**config.mk**
```make
export PLATFORM = ihp-sg13g2
export DESIGN_NAME = subtree_launch_ctrl
export DESIGN_NICKNAME = d
export VERILOG_FILES = /design/src/rtl/subtree_launch_ctrl.sv
export SDC_FILE = /design/constraint.sdc
export NUM_CORES = 1
export LEC_CHECK = 0
export BUFFER_PORTS_ARGS = -buffer_cell sg13g2_buf_2
export CORE_ASPECT_RATIO = 1.2
export CORE_UTILIZATION = 61
export DETAILED_ROUTE_END_ITERATION = 10
export PLACE_DENSITY = 0.88
export SYNTH_ARGS = -nofsm -noshare
export SYNTH_HDL_FRONTEND = slang
export SYNTH_SLANG_ARGS = --single-unit
```
**constraint.sdc**
```tcl
create_clock -name clk -period 3.3 [get_ports clk]
set_input_delay 0 -clock clk [delete_from_list [all_inputs] [get_ports clk]]
set_output_delay 0 -clock clk [all_outputs]
set_load 0.02 [all_outputs]
```
**src/rtl/subtree_launch_ctrl.sv**
```systemverilog
// Sequences the start of NUM_CHILD child blocks (serially or all at once) and
// supervises their completion with a per-wait-phase timeout.
module subtree_launch_ctrl #(
  parameter int NUM_CHILD   = 5,
  parameter int SERIAL      = 1,
  parameter int TIMEOUT_CYC = 255,
  localparam int IDX_W      = (NUM_CHILD > 1) ? $clog2(NUM_CHILD) : 1
) (
  input  logic                 clk,
  input  logic                 rst_n,
  input  logic                 start_i,
  input  logic [NUM_CHILD-1:0] child_done_i,
  output logic [NUM_CHILD-1:0] child_start_o,
  output logic                 busy_o,
  output logic                 done_o,
  output logic                 err_o,
  output logic [IDX_W-1:0]     fail_idx_o,
  output logic [NUM_CHILD-1:0] done_mask_o
);

  localparam int CNT_W = $clog2(TIMEOUT_CYC + 1);
  localparam logic [CNT_W-1:0] TMO_LAST = CNT_W'(TIMEOUT_CYC - 1);
  localparam logic [IDX_W-1:0] LAST_IDX = IDX_W'(NUM_CHILD - 1);

  typedef enum logic [2:0] {
    ST_IDLE   = 3'd0,
    ST_LAUNCH = 3'd1,
    ST_WAIT   = 3'd2,
    ST_DONE   = 3'd3,
    ST_ERR    = 3'd4
  } state_t;

  state_t               state_r, state_s;
  logic [IDX_W-1:0]     k_r, k_s;
  logic [CNT_W-1:0]     cnt_r, cnt_s;
  logic [NUM_CHILD-1:0] launched_r, launched_s;
  logic [NUM_CHILD-1:0] mask_r, mask_s;
  logic                 err_r, err_s;
  logic [IDX_W-1:0]     fail_idx_r, fail_idx_s;
  logic [NUM_CHILD-1:0] child_start_r, start_vec_s;
  logic                 busy_r, done_r;
  logic                 complete_s;

  function automatic logic [NUM_CHILD-1:0] onehot(input logic [IDX_W-1:0] idx);
    logic [NUM_CHILD-1:0] v;
    for (int i = 0; i < NUM_CHILD; i++) begin
      v[i] = (IDX_W'(i) == idx);
    end
    return v;
  endfunction

  function automatic logic [IDX_W-1:0] lowest_set(input logic [NUM_CHILD-1:0] v);
    logic [IDX_W-1:0] idx;
    idx = {IDX_W{1'b0}};
    for (int i = NUM_CHILD - 1; i >= 0; i--) begin
      if (v[i]) begin
        idx = IDX_W'(i);
      end else begin
        idx = idx;
      end
    end
    return idx;
  endfunction

  // Next-state, child pointer, timeout counter and completion tracking.
  always_comb begin
    state_s    = state_r;
    k_s        = k_r;
    cnt_s      = cnt_r;
    launched_s = launched_r;
    mask_s     = mask_r;
    err_s      = err_r;
    fail_idx_s = fail_idx_r;
    complete_s = 1'b0;
    case (state_r)
      ST_IDLE, ST_DONE, ST_ERR: begin
        if (start_i) begin
          state_s    = ST_LAUNCH;
          k_s        = {IDX_W{1'b0}};
          cnt_s      = {CNT_W{1'b0}};
          launched_s = {NUM_CHILD{1'b0}};
          mask_s     = {NUM_CHILD{1'b0}};
          err_s      = 1'b0;
          fail_idx_s = {IDX_W{1'b0}};
        end else if (state_r == ST_DONE) begin
          state_s = ST_IDLE;
        end else begin
          state_s = state_r;
        end
      end
      ST_LAUNCH: begin
        // A child may already report done during its own launch cycle.
        launched_s = launched_r | child_start_r;
        mask_s     = mask_r | (child_done_i & launched_s);
        cnt_s      = {CNT_W{1'b0}};
        state_s    = ST_WAIT;
      end
      ST_WAIT: begin
        mask_s = mask_r | (child_done_i & launched_r);
        if (SERIAL != 0) begin
          complete_s = mask_s[k_r];
        end else begin
          complete_s = &mask_s;
        end
        // Completion takes priority over a timeout in the same cycle.
        if (complete_s) begin
          cnt_s = {CNT_W{1'b0}};
          if ((SERIAL == 0) || (k_r == LAST_IDX)) begin
            state_s = ST_DONE;
          end else begin
            k_s     = k_r + IDX_W'(1);
            state_s = ST_LAUNCH;
          end
        end else if (cnt_r == TMO_LAST) begin
          state_s    = ST_ERR;
          err_s      = 1'b1;
          fail_idx_s = lowest_set(launched_r & ~mask_s);
        end else begin
          cnt_s = cnt_r + CNT_W'(1);
        end
      end
      default: begin
        state_s = ST_IDLE;
      end
    endcase
    if (SERIAL != 0) begin
      start_vec_s = onehot(k_s);
    end else begin
      start_vec_s = {NUM_CHILD{1'b1}};
    end
  end

  // State and output registers; outputs are decoded from the next state so they are flop-driven.
  always_ff @(posedge clk or negedge rst_n) begin
    if (!rst_n) begin
      state_r       <= ST_IDLE;
      k_r           <= {IDX_W{1'b0}};
      cnt_r         <= {CNT_W{1'b0}};
      launched_r    <= {NUM_CHILD{1'b0}};
      mask_r        <= {NUM_CHILD{1'b0}};
      err_r         <= 1'b0;
      fail_idx_r    <= {IDX_W{1'b0}};
      child_start_r <= {NUM_CHILD{1'b0}};
      busy_r        <= 1'b0;
      done_r        <= 1'b0;
    end else begin
      state_r       <= state_s;
      k_r           <= k_s;
      cnt_r         <= cnt_s;
      launched_r    <= launched_s;
      mask_r        <= mask_s;
      err_r         <= err_s;
      fail_idx_r    <= fail_idx_s;
      child_start_r <= (state_s == ST_LAUNCH) ? start_vec_s : {NUM_CHILD{1'b0}};
      busy_r        <= (state_s == ST_LAUNCH) || (state_s == ST_WAIT);
      done_r        <= (state_s == ST_DONE);
    end
  end

  assign child_start_o = child_start_r;
  assign busy_o        = busy_r;
  assign done_o        = done_r;
  assign err_o         = err_r;
  assign fail_idx_o    = fail_idx_r;
  assign done_mask_o   = mask_r;

endmodule

```
# Word level (Yosys, flattened, before mapping)
# Index checks and enable logic that the tools add are counted.
dict set report op_classes {
  magnitude_cmp 1
  n_reduce_logical 11
  n_addsub 2
  eq_ne 17
  n_bitwise 7
  muxes 33
}
# op count
set op_table {}
lappend op_table {{3-bit two-way mux} 15}
lappend op_table {{8-bit two-way mux} 3}
lappend op_table {{8-bit case mux with 3 select lines} 1}
lappend op_table {{5-bit AND} 3}
lappend op_table {{5-bit bitwise OR} 3}
lappend op_table {{5-bit case mux with 3 select lines} 1}
lappend op_table {{3-bit by 2-bit equality test with 1-bit output, second input constant} 4}
lappend op_table {{3-bit case mux with 2 select lines} 2}
lappend op_table {{5-bit two-way mux} 2}
lappend op_table {{5-bit case mux with 2 select lines} 1}
lappend op_table {{3-bit case mux with 3 select lines} 1}
lappend op_table {{8-bit by 1-bit adder with 8-bit output, second input constant} 1}
lappend op_table {{8-bit equality test, second input constant} 1}
lappend op_table {{2-bit by 3-bit equality test with 1-bit output, first input constant} 2}
lappend op_table {{3-bit by 1-bit equality test with 1-bit output, second input constant} 2}
lappend op_table {{3-bit equality test, second input constant} 2}
lappend op_table {{3-bit zero test} 2}
lappend op_table {{2-bit != test, second input constant} 3}
lappend op_table {{5-bit inverter} 1}
lappend op_table {{3-bit by 4-bit < comparator with 1-bit output, second input constant} 1}
lappend op_table {{1-bit two-way mux} 4}
lappend op_table {{2-bit AND reduction} 2}
lappend op_table {{4-bit AND reduction} 1}
lappend op_table {{2-bit nonzero test} 2}
lappend op_table {{other kinds (11)} 11}
dict set report totals {
  wordCells 81
  output_inout_bits 16
  inputBits 8
  register_bits 35
}

# Logic depth before layout (Yosys ltp)
# Gate-level depths: netlist (run 1).
dict set report logic_depth {
  depth_word 12
  mapped_depth 9
  mapped_depth_nobuf 7
}

# Least setup slack after synthesis (run 1)
# No wires, ideal clock.
dict set report synth_timing {
  path_type {register to register}
  startpoint {reg mask_r[3] (netlist: done_mask_o[3])}
  endpoint {reg cnt_r[0]}
  period_less_slack_ns 1.190
  t_arrival_ns 1.068
  t_required_ns 3.178
  path_stages_with_launch 8
  n_path_buf 1
  setup_slack_ns 2.110
  path_cell_list {dfrbpq_1 nand3b_1 o21ai_1 or4_2 a21oi_2 and2_1 buf_8 mux2_1}
}
dict set report synth_between {
  elab_chain_cells 5
}
# element line
set synth_lines {}
lappend synth_lines {{start: declaration} 37} ;# logic [NUM_CHILD-1:0] mask_r, mask_s;
lappend synth_lines {{start signal: assignment} 140} ;# mask_r <= {NUM_CHILD{1'b0}};
lappend synth_lines {{start signal: assignment} 151} ;# mask_r <= mask_s;
lappend synth_lines {{5-bit bitwise OR (*)} 99} ;# mask_s = mask_r | (child_done_i & launched_r);
lappend synth_lines {{1-bit binary-select mux with 3-bit select (*)} 101} ;# complete_s = mask_s[k_r];
lappend synth_lines {{1-bit two-way mux (implied by the code) (*)} 101}
lappend synth_lines {{3-bit != test (no source line) or 8-bit two-way mux (tied branches)} -}
lappend synth_lines {{3-bit AND reduction (no source line) or 8-bit case mux with 3 select lines (tied branches)} -}
lappend synth_lines {{end signal: assignment} 138} ;# cnt_r <= {CNT_W{1'b0}};
lappend synth_lines {{end signal: assignment} 149} ;# cnt_r <= cnt_s;
lappend synth_lines {{end: declaration} 35} ;# logic [CNT_W-1:0] cnt_r, cnt_s;
# Every way passes the cells marked *; elsewhere a longest branch is shown, timed or not. The select of a mux whose other input is x is not followed.
# A chain may end at the register's enable or synchronous reset.

# Worst setup path in the final report (run 1)
dict set report layout_timing {
  startpoint {reg k_r[0]}
  endpoint {reg cnt_r[4]}
}
dict set report layout_between {
  elab_chain_cells 4
}
# element line
set layout_lines {}
lappend layout_lines {{start: declaration} 34} ;# logic [IDX_W-1:0] k_r, k_s;
lappend layout_lines {{start signal: assignment} 137} ;# k_r <= {IDX_W{1'b0}};
lappend layout_lines {{start signal: assignment} 148} ;# k_r <= k_s;
lappend layout_lines {{1-bit binary-select mux with 3-bit select (*)} 101}
lappend layout_lines {{1-bit two-way mux (implied by the code) (*)} 101}
lappend layout_lines {{3-bit != test (no source line) or 8-bit two-way mux (tied branches)} -}
lappend layout_lines {{3-bit AND reduction (no source line) or 8-bit case mux with 3 select lines (tied branches)} -}
# Marked as above.

==> results.md, run 1 <==
* Status: finished clean
* Layout Nets at 232
* P_leak at 103.6 nW
* Crit-path cells: inv_2 > nor4_2 > or4_2 > nand3_1 > a21oi_1 > a21o_1
* Antenna Cells at 0
* Detailed Route Iter0 Violations at 126
* Die width at 100.4 microns
* CTS Buf Count at 9
* Hold Vio Cnt, Final at 0
* DP HPWL at 4156 microns
* FF-to-FF End: cnt_r[4]$_DFFE_PN0P_
* Max-cap check violation count at 0
* YS warnings at 1
* Commonest cells in the netlist: 35 x dfrbpq_1, 18 x nand2_1, 17 x a21oi_1
* Crit-path max FO at 8
* CP endpoint: cnt_r[4]$_DFFE_PN0P_
* CTS HTree Levels at 3
* Crit-path max cell delay at 0.30 ns
* CTS Buffer Depth at 2
* CP top delay family: simple AND/OR/NAND/NOR gates
* RSZ-0062 raised after global routing: false
* Drt total wl at 5480 microns
* Total GRT Usage at 7.245%
* Post-DP Area at 0.003333 sq mm
* Total Die Area at 0.01140 sq mm
* Port Buffer Count at 23
* Count leader, synth: dfrbpq_1
* Count of state elements after synthesis at 35
* Post-synthesis average cell area at 17.42 sq um
* Share of cells above drive strength 1 at 19.82%
* DRC viols at 0
* Wire per inst at 24.14 microns
* Routed Antenna Nets at 0
* Worst path slowest cell: nand3_1
* Total chip power at 1.233 mW
* Syn Std Cell Area at 0.003135 sq mm
* Fillers at 208
* Worst min-delay path class: reg -> reg
* Worst path depth at 6
* Clock Latency Late Sink at 0.22 ns
* Worst slew margin at 86.37%
* DR vias at 1465
* Die Y at 113.5 microns
* Top_reg_cell synth: dfrbpq_1
* Clock transition at path regs at 0.04 ns
* Rows at 20
* # resized after CTS at 0
* Initial antenna violation count at 0
* Startpoint Class: flip-flop
* Synth area leader: dfrbpq_1
* Syn Inst Count at 180
* Slew Viols, Final at 0
* Post-CTS Repair Setup Buffers at 0
* Top cell type's share of synthesized area at 54.69%
* Io pins at 24
* Worst path bufs/invs at 1
* Vias in the first global route at 1436
* Tcrit/Tclk final at 41.95%
* Reg2Reg Depth at 6
* Core ar. at 0.004899 sq mm
* Initial core utilization at 64.00%
* First-pass GRT wire length at 8762 microns
* Yosys cell types at 27
* Final clock skew at 0.005469 ns
* CP startpoint: k_r[0]$_DFF_PN0_
* Setup violations, final at 0
* CTS tree: built
* Critical Path AT at 1.49 ns
* Critical Path RT at 3.41 ns
* Crit path capture type: flip-flop
* Placer congestion estimate at 0.4587
* Setup slack, reg-to-reg at 1.92 ns
* Least-Margin Pin Slew at 0.3417 ns
* IR drop worst, VDD at 4.387 mV
* Seq/Total Area, Yosys at 54.69%
* Vias per std cell at 6.454
* Fmax at 0.7224 GHz
* Crit path time final at 1.384 ns
* Gr ovfl total at 0
* CTS Root Cell: buf_4
* Power Dens Cells at 342.0 mW/mm^2
* Sink Count at 35
* Area contributors post-synth: dfrbpq_1 55%, a21oi_1 4.9%, nand2_1 4.2%
* Area Overhead vs Synth at 14.99%
* Crit Path Class: reg -> reg
* Final instance area at 0.003605 sq mm
* First-pass DRT Iterations at 4
* Cts hold-fix bufs at 6
* Tap cells at 0
* Max-fanout violation count at 0
* R2R Path Start: k_r[0]$_DFF_PN0_
* Setup TNS Final at 0 ns
* Syn_nets at 188
* Largest net degree at the start of global routing at 9
-- logic make-up after synthesis --
kind of cell           after synthesis  synth area share [%]
AND/OR/NAND/NOR                     79                 24.02
AO/OA/AOI/OAI                       42                 13.94
flip-flops                          35                 54.69
buffers and inverters               20                 5.035
multiplexers                         4                 2.315
-- sequential cells by signal, indices dropped and copies added, names as in the netlist --
name	cells
cnt_r	8
child_start_o	5
done_mask_o	5
launched_r	5
fail_idx_o	3
k_r	3
state_r	3
busy_o	1
done_o	1
err_o	1
-- final cells by class --
cell class,instances,area (sq um),area share (%)
Clock buffer,9,130.6,3.624
Clock inverter,5,27.22,0.7549
Inverter,16,96.16,2.667
Multi-Input combinational cell,125,1263,35.03
Sequential cell,35,1715,47.56
Timing Repair Buffer,37,373.8,10.37
-- report_power, final --
| group | switching [mW] | total (mW) | internal (mW) |
|---|---|---|---|
| Clock | 0.101 | 0.205 | 0.104 |
| Sequential | 0.0472 | 0.721 | 0.673 |
| Combinational | 0.186 | 0.307 | 0.122 |
-- worst min-delay path by stage --
| stage | cells past startpoint | slack [ns] | endpoint | from |
|---|---|---|---|---|
| 2_1_floorplan | 0 | 0.1 | busy_o$_DFF_PN0_ | rst_n |
| 3_3_place_gp | 3 | 0.19 | done_mask_o[1]$_DFFE_PN0P_ | child_done_i[1] |
| 3_5_place_dp | 3 | 0.19 | done_mask_o[0]$_DFFE_PN0P_ | child_done_i[0] |
| 4_1_cts | 1 | 0.02 | launched_r[2]$_DFFE_PN0P_ | rst_n |
| 5_1_grt | 4 | 0.32 | done_mask_o[0]$_DFFE_PN0P_ | child_done_i[0] |
| 6_report | 2 | 0.30 | err_o$_DFFE_PN0P_ | err_o$_DFFE_PN0P_ |
-- placed cells by master, fill, tap and decap left out --
master	synthesis	routed
nor2b_1	3	3
inv_4	1	1
nor4_2	5	5
nor3_1	4	4
nor2_1	13	13
nand3_1	3	3
dfrbpq_1	35	35
a21oi_2	2	2
a22oi_1	5	5
inv_2	2	2
a21o_1	10	10
and2_1	7	7
nor4_1	1	1
dlygate4sd3_1	0	7
nand2_1	18	18
nand2b_1	12	12
nand3b_1	2	2
o21ai_1	8	8
buf_1	2	7
mux2_1	4	4
buf_4	0	9
nand4_1	4	4
or2_1	4	4
nand2_2	1	1
or4_2	1	1
a21oi_1	17	17
buf_2	0	23
inv_1	13	18
nor2b_2	1	1
-- worst reg2reg max path: cells and delay by family (launching register included) --
| kind | cells | stage delay, ns |
|---|---|---|
| compound gates | 2 | 0.24 |
| buf+inv | 1 | 0.07 |
| flops | 1 | 0.28 |
| simple gates | 3 | 0.69 |
-- metrics by stage --
stage / hold WS (ns) / instances / utilization (%) / worst slack [ns]
floorplan: 0.09701 / 180 / - / 2.110
global placement: 0.1869 / 206 / 68.04 / 1.993
detailed placement: 0.1911 / 206 / 68.04 / 1.934
CTS: 0.01559 / 226 / 73.26 / 1.917
global route: 0.3242 / 227 / 73.59 / 1.822
finish: 0.2993 / 227 / 73.59 / 1.916
-- routing by layer --
layer	vias to the layer above	track usage [%]	wire [microns]
Metal5	-	0	0
Metal4	0	0.4707	428
Metal3	76	9.714	2062
Metal2	656	20.03	2988
Metal1	733	-	-
No activity file was read; power rests on OpenSTA's default activity.
==> run 2: changes to the inputs <==
- CORE_UTILIZATION: 61 -> 57
- PLACE_DENSITY: 0.88 -> 0.83
- clock period: 3.3 -> 1.3 ns (I/O delays scaled with it)
==> run 2 against run 1 <==
- routed wire length down 1.0%
- die area is 4.7% higher
- global-route usage fell by 0.51 points
- critical path depth is the same
- utilization fell by 5.1 points
- design area is 1.4% higher
- maximum frequency rose by 9.7%
- count of clock-buffer cells in the layout did not move
- non-clock buffer count rose by 7
- sequential cell count unchanged
- register-to-register slack got worse by 1.9 ns
- total power increased to 2.5 times the previous value
==> results.md, run 2 (synthesized netlist as in run 1, its figures left out) <==
* Status: finished clean
* Hold Vio Cnt, Final at 0
* Total Die Area at 0.01194 sq mm
* CTS HTree Levels at 3
* Final instance area at 0.003656 sq mm
* Clock Latency Late Sink at 0.22 ns
* Multi-input gate area at 0.001265 sq mm
* Least-Margin Pin Slew at 0.2920 ns
* Startpoint Class: flip-flop
* Slew Viols, Final at 0
* Core ar. at 0.005334 sq mm
* CTS tree: built
* Crit Path Class: reg -> reg
* P_leak at 131.0 nW
* Max-cap check violation count at 0
* Total GRT Usage at 6.736%
* Worst slew margin at 88.35%
* Final clock skew at 0.003113 ns
* Worst path bufs/invs at 1
* Max-fanout violation count at 0
* First-pass DRT Iterations at 4
* Tcrit/Tclk final at 97.07%
* Clock transition at path regs at 0.04 ns
* Vias per std cell at 6.265
* Worst min-delay path class: in -> async
* Max reg flops at 8
* Area Overhead vs Synth at 16.61%
* Crit path capture type: flip-flop
* Fmax at 0.7925 GHz
* RSZ-0062 raised after global routing: false
* Detailed Route Iter0 Violations at 193
* Setup violations, final at 0
* Top reg by flops: cnt_r
* Share of cells above drive strength 1 at 21.37%
* Vias in the first global route at 1421
* DRC viols at 0
* IR drop worst, VDD at 5.294 mV
* Final core occ at 68.54%
* CTS Buffer Depth at 2
* Power Dens Cells at 856.1 mW/mm^2
* Crit-path max FO at 7
* Fillers at 229
* Antenna Cells at 0
* Io pins at 24
* Layout Nets at 239
* Worst path slowest cell: dfrbpq_2
* Crit path time final at 1.262 ns
* CTS Buf Count at 9
* Drt total wl at 5425 microns
* Initial core utilization at 58.78%
* CP top delay family: simple AND/OR/NAND/NOR gates
* Critical Path AT at 1.36 ns
* Tap cells at 0
* Gr ovfl total at 0
* Routed Antenna Nets at 0
* Register area at 0.001722 sq mm
* Port Buffer Count at 23
* Sink Count at 35
* Crit-path max cell delay at 0.23 ns
* Die Y at 116.2 microns
* Die width at 102.7 microns
* R2R Path Start: k_r[0]$_DFF_PN0_
* Setup TNS Final at 0 ns
* Wire per inst at 23.18 microns
* DR vias at 1466
* Rows at 21
* CP startpoint: k_r[0]$_DFF_PN0_
* CTS Root Cell: buf_4
* DP HPWL at 4244 microns
* Placer congestion estimate at 0.4648
* Initial antenna violation count at 0
* Post-DP Area at 0.003384 sq mm
* Most frequent cells in the layout: 31 x dfrbpq_1, 23 x buf_2, 18 x inv_1, 18 x nand2_1, 17 x a21oi_1
* Critical Path RT at 1.40 ns
* Crit-path cells: inv_2 > nor4_2 > or4_2 > nand4_1 > nand2_2 > mux2_1
* Largest net degree at the start of global routing at 9
* Commonest non-fill, non-tap cell in the layout: dfrbpq_1
* First-pass GRT wire length at 8856 microns
## run 2: changes by cell type in the layout (fill, tap and decap cells not counted)
cell	before	now
dfrbpq_2	0	4
dlygate4sd3_1	7	6
and2_1	7	6
and2_2	0	1
dfrbpq_1	35	31
buf_1	7	15
## run 2: power breakdown
group / internal (mW) / switching (mW)
sequential: 1.71 / 0.104
clock: 0.265 / 0.243
combinational: 0.330 / 0.474
total: 2.31 / 0.821
## run 2: final timing paths
kind                                               to  slack (ns)  depth (start not counted)
min                              cnt_r[2]$_DFFE_PN0P_        0.03                          1
max in group asynchronous  child_start_o[0]$_DFF_PN0_        0.99                          2
min reg2reg                         err_o$_DFFE_PN0P_        0.30                          2
max                         fail_idx_o[2]$_DFFE_PN0P_        0.04                          6
max reg2reg                 fail_idx_o[2]$_DFFE_PN0P_        0.04                          6
min in group clk                    err_o$_DFFE_PN0P_        0.30                          2
## run 2: layer usage
| metal | vias to the layer above | wire length, microns | track usage, % | share of wire [%] |
|---|---|---|---|---|
| Metal1 | 748 | - | - | - |
| Metal2 | 633 | 2920 | 19.66 | 54 |
| Metal3 | 85 | 1999 | 8.692 | 37 |
| Metal4 | 0 | 505 | 0.1221 | 9.3 |
| Metal5 | - | 0 | 0 | 0 |
## run 2: area by class of cell
class,count,share of cell area (%)
Inverter,16,2.630
Sequential cell,35,47.10
Multi-Input combinational cell,125,34.59
Clock buffer,9,3.573
Timing Repair Buffer,44,11.36
Clock inverter,5,0.7444
## run 2: repair_timing
action                                 CTS  global route
endpoints found under the hold margin    6             0
resized for setup                        2             3
setup buffers                            0             1
hold buffers                             6             0
pin swaps                                1             3
setup endpoints to repair                2            11
## run 2: through the flow
stage / hold slack (ns) / total power [mW] / std cells / setup slack, ns
after floorplan: 0.09701 / 2.448 / 180 / 0.1102
after global placement: 0.1898 / 2.578 / 213 / 0.07336
after detailed placement: 0.2000 / 2.615 / 213 / -0.01105
after CTS: 0.02680 / 3.139 / 233 / 0.004792
after global routing: 0.02549 / 3.288 / 234 / 0.0009344
final: 0.03271 / 3.130 / 234 / 0.03812
## run 2: worst register-to-register path, stage delays in order (launching register included)
cell and delay (ns):
dfrbpq_2 0.23, inv_2 0.05, nor4_2 0.21, or4_2 0.19, nand4_1 0.17, nand2_2 0.10, mux2_1 0.18
==> run 3: changes to the inputs <==
- CORE_UTILIZATION: 57 -> 50
- PLACE_DENSITY: 0.83 -> 0.74
==> run 3 against run 2 <==
- clock skew grew 0.00096 ns
- first-iteration DRC count down 54%
- global-route usage is 0.55 points lower
- non-clock buffer count stayed put
- sequential cell count unchanged
- critical path depth unchanged
- worst hold slack got worse by 0.018 ns
- design area about the same
- largest power group unchanged
==> results.md, run 3 (synthesized netlist as in run 1, its figures left out) <==
* Post-DP Area at 0.003384 sq mm
* Most frequent cells in the layout: 33 x dfrbpq_1, 24 x buf_2, 18 x inv_1, 18 x nand2_1, 17 x a21oi_1
* Wire per inst at 22.88 microns
* Sink Count at 35
* Die width at 107.3 microns
* Vias per std cell at 6.201
* Area Overhead vs Synth at 16.55%
* CTS tree: built
* Final clock skew at 0.004075 ns
* Placed cells at 213
* Commonest non-fill, non-tap cell in the layout: dfrbpq_1
* Initial core utilization at 52.36%
* Worst path bufs/invs at 0
* Crit-path max FO at 8
* Max reg flops at 8
* Port Buffer Count at 23
* Routed Antenna Nets at 0
* Antenna Cells at 0
* Max-fanout violation count at 0
* Critical Path RT at 1.41 ns
* Largest net degree at the start of global routing at 9
* Tap cells at 0
* Max-cap check violation count at 0
* First-pass DRT Iterations at 4
* Fmax at 0.8070 GHz
* Critical Path AT at 1.35 ns
* Total Die Area at 0.01306 sq mm
* Final instance area at 0.003654 sq mm
* Gr ovfl total at 0
* CTS Buf Count at 9
* DRC viols at 0
* Startpoint Class: flip-flop
* Setup slack, reg-to-reg at 0.06 ns
* First-pass GRT wire length at 8532 microns
* Io pins at 24
* Reg2Reg Depth at 6
* Power Dens Cells at 864.2 mW/mm^2
* Fillers at 313
* Worst path slowest cell: dfrbpq_1
* Crit-path cells: nand4_1 > nor4_2 > a21oi_1 > a21oi_2 > and2_2 > mux2_1
* DR WL Metal4 at 151 microns
* FF-to-FF End: cnt_r[0]$_DFFE_PN0P_
* Worst path depth at 6
* WHS at 0.01421 ns
* Die Y at 121.7 microns
* Placer congestion estimate at 0.4503
* Setup violations, final at 0
* Detailed Route Iter0 Violations at 89
* IR drop worst, VDD at 5.981 mV
* Total GRT Usage at 6.189%
* Drt total wl at 5353 microns
* CP top delay family: simple AND/OR/NAND/NOR gates
* Final core occ at 61.03%
* Share of cells above drive strength 1 at 20.94%
* Clock Latency Late Sink at 0.22 ns
* P_leak at 164.5 nW
* Top reg by flops: cnt_r
* Crit path capture type: flip-flop
* Slew Viols, Final at 0
* Vias in the first global route at 1330
* Hold Vio Cnt, Final at 0
* Metal2 wire length at 3144 microns
* Worst min-delay path class: in -> async
* Setup TNS Final at 0 ns
* Tcrit/Tclk final at 95.32%
* Non-filler cells, final at 234
* Crit path time final at 1.239 ns
* Core ar. at 0.005988 sq mm
* RSZ-0062 raised after global routing: false
* Initial antenna violation count at 0
* CTS HTree Levels at 3
* CTS Buffer Depth at 2
* R2R Path Start: cnt_r[2]$_DFFE_PN0P_
* Crit Path Class: reg -> reg
* DP HPWL at 4135 microns
* Clock transition at path regs at 0.04 ns
* DR vias at 1451
* Status: finished clean
* Least-Margin Pin Slew at 0.2912 ns
* Metal3 WL at 2057 microns
* Worst slew margin at 88.38%
* Crit-path max cell delay at 0.23 ns
* Rows at 22
* CTS Root Cell: buf_4
* Layout Nets at 239
[run 3: cell count changes in the layout (fill, tap and decap cells not counted)]
cell,change
dfrbpq_1,+2
buf_2,+1
buf_1,-1
dfrbpq_2,-2
[run 3: final cells by class]
type | instances | area [sq um] | area share (%)
clock buffers | 9 | 130.6 | 3.575
clock inverters | 5 | 27.22 | 0.7448
inverters | 16 | 96.16 | 2.632
multi-input cells | 125 | 1265 | 34.61
flip-flops and latches | 35 | 1718 | 47.02
repair buffers | 44 | 417.3 | 11.42
[run 3: power by group]
part	internal [mW]	switching, mW	total (mW)
Clock	0.265	0.253	0.518
Sequential	1.71	0.0999	1.81
Combinational	0.342	0.485	0.827
[run 3: how the worst max path moves through the flow]
stage,to,startpoint,slack [ns]
6_report,cnt_r[0]$_DFFE_PN0P_,cnt_r[2]$_DFFE_PN0P_,0.06
2_1_floorplan,cnt_r[0]$_DFFE_PN0P_,done_mask_o[3]$_DFFE_PN0P_,0.11
5_1_grt,fail_idx_o[1]$_DFFE_PN0P_,k_r[0]$_DFF_PN0_,0.003
3_3_place_gp,cnt_r[0]$_DFFE_PN0P_,k_r[0]$_DFF_PN0_,0.07
3_5_place_dp,cnt_r[0]$_DFFE_PN0P_,launched_r[3]$_DFFE_PN0P_,0.02
4_1_cts,cnt_r[0]$_DFFE_PN0P_,k_r[0]$_DFF_PN0_,0.02
[run 3: what timing repair did]
item	in CTS	in global routing
hold endpoints to repair	7	0
setup buffers	0	1
resized for setup	0	4
hold buffers	6	0
setup endpoints to repair	0	11
[run 3: per-stage QoR]
step,setup WS (ns),power (mW)
global route,0.003281,3.314
detailed placement,0.02458,2.616
floorplan,0.1102,2.448
global placement,0.07144,2.590
finish,0.06087,3.158
CTS,0.01797,3.150
[run 3: metal layers]
metal   share of wire (%)  global-route usage [%]
Metal3                 38                   8.309
Metal2                 59                   17.55
Metal4                2.8                       0
Metal5                  0                       0
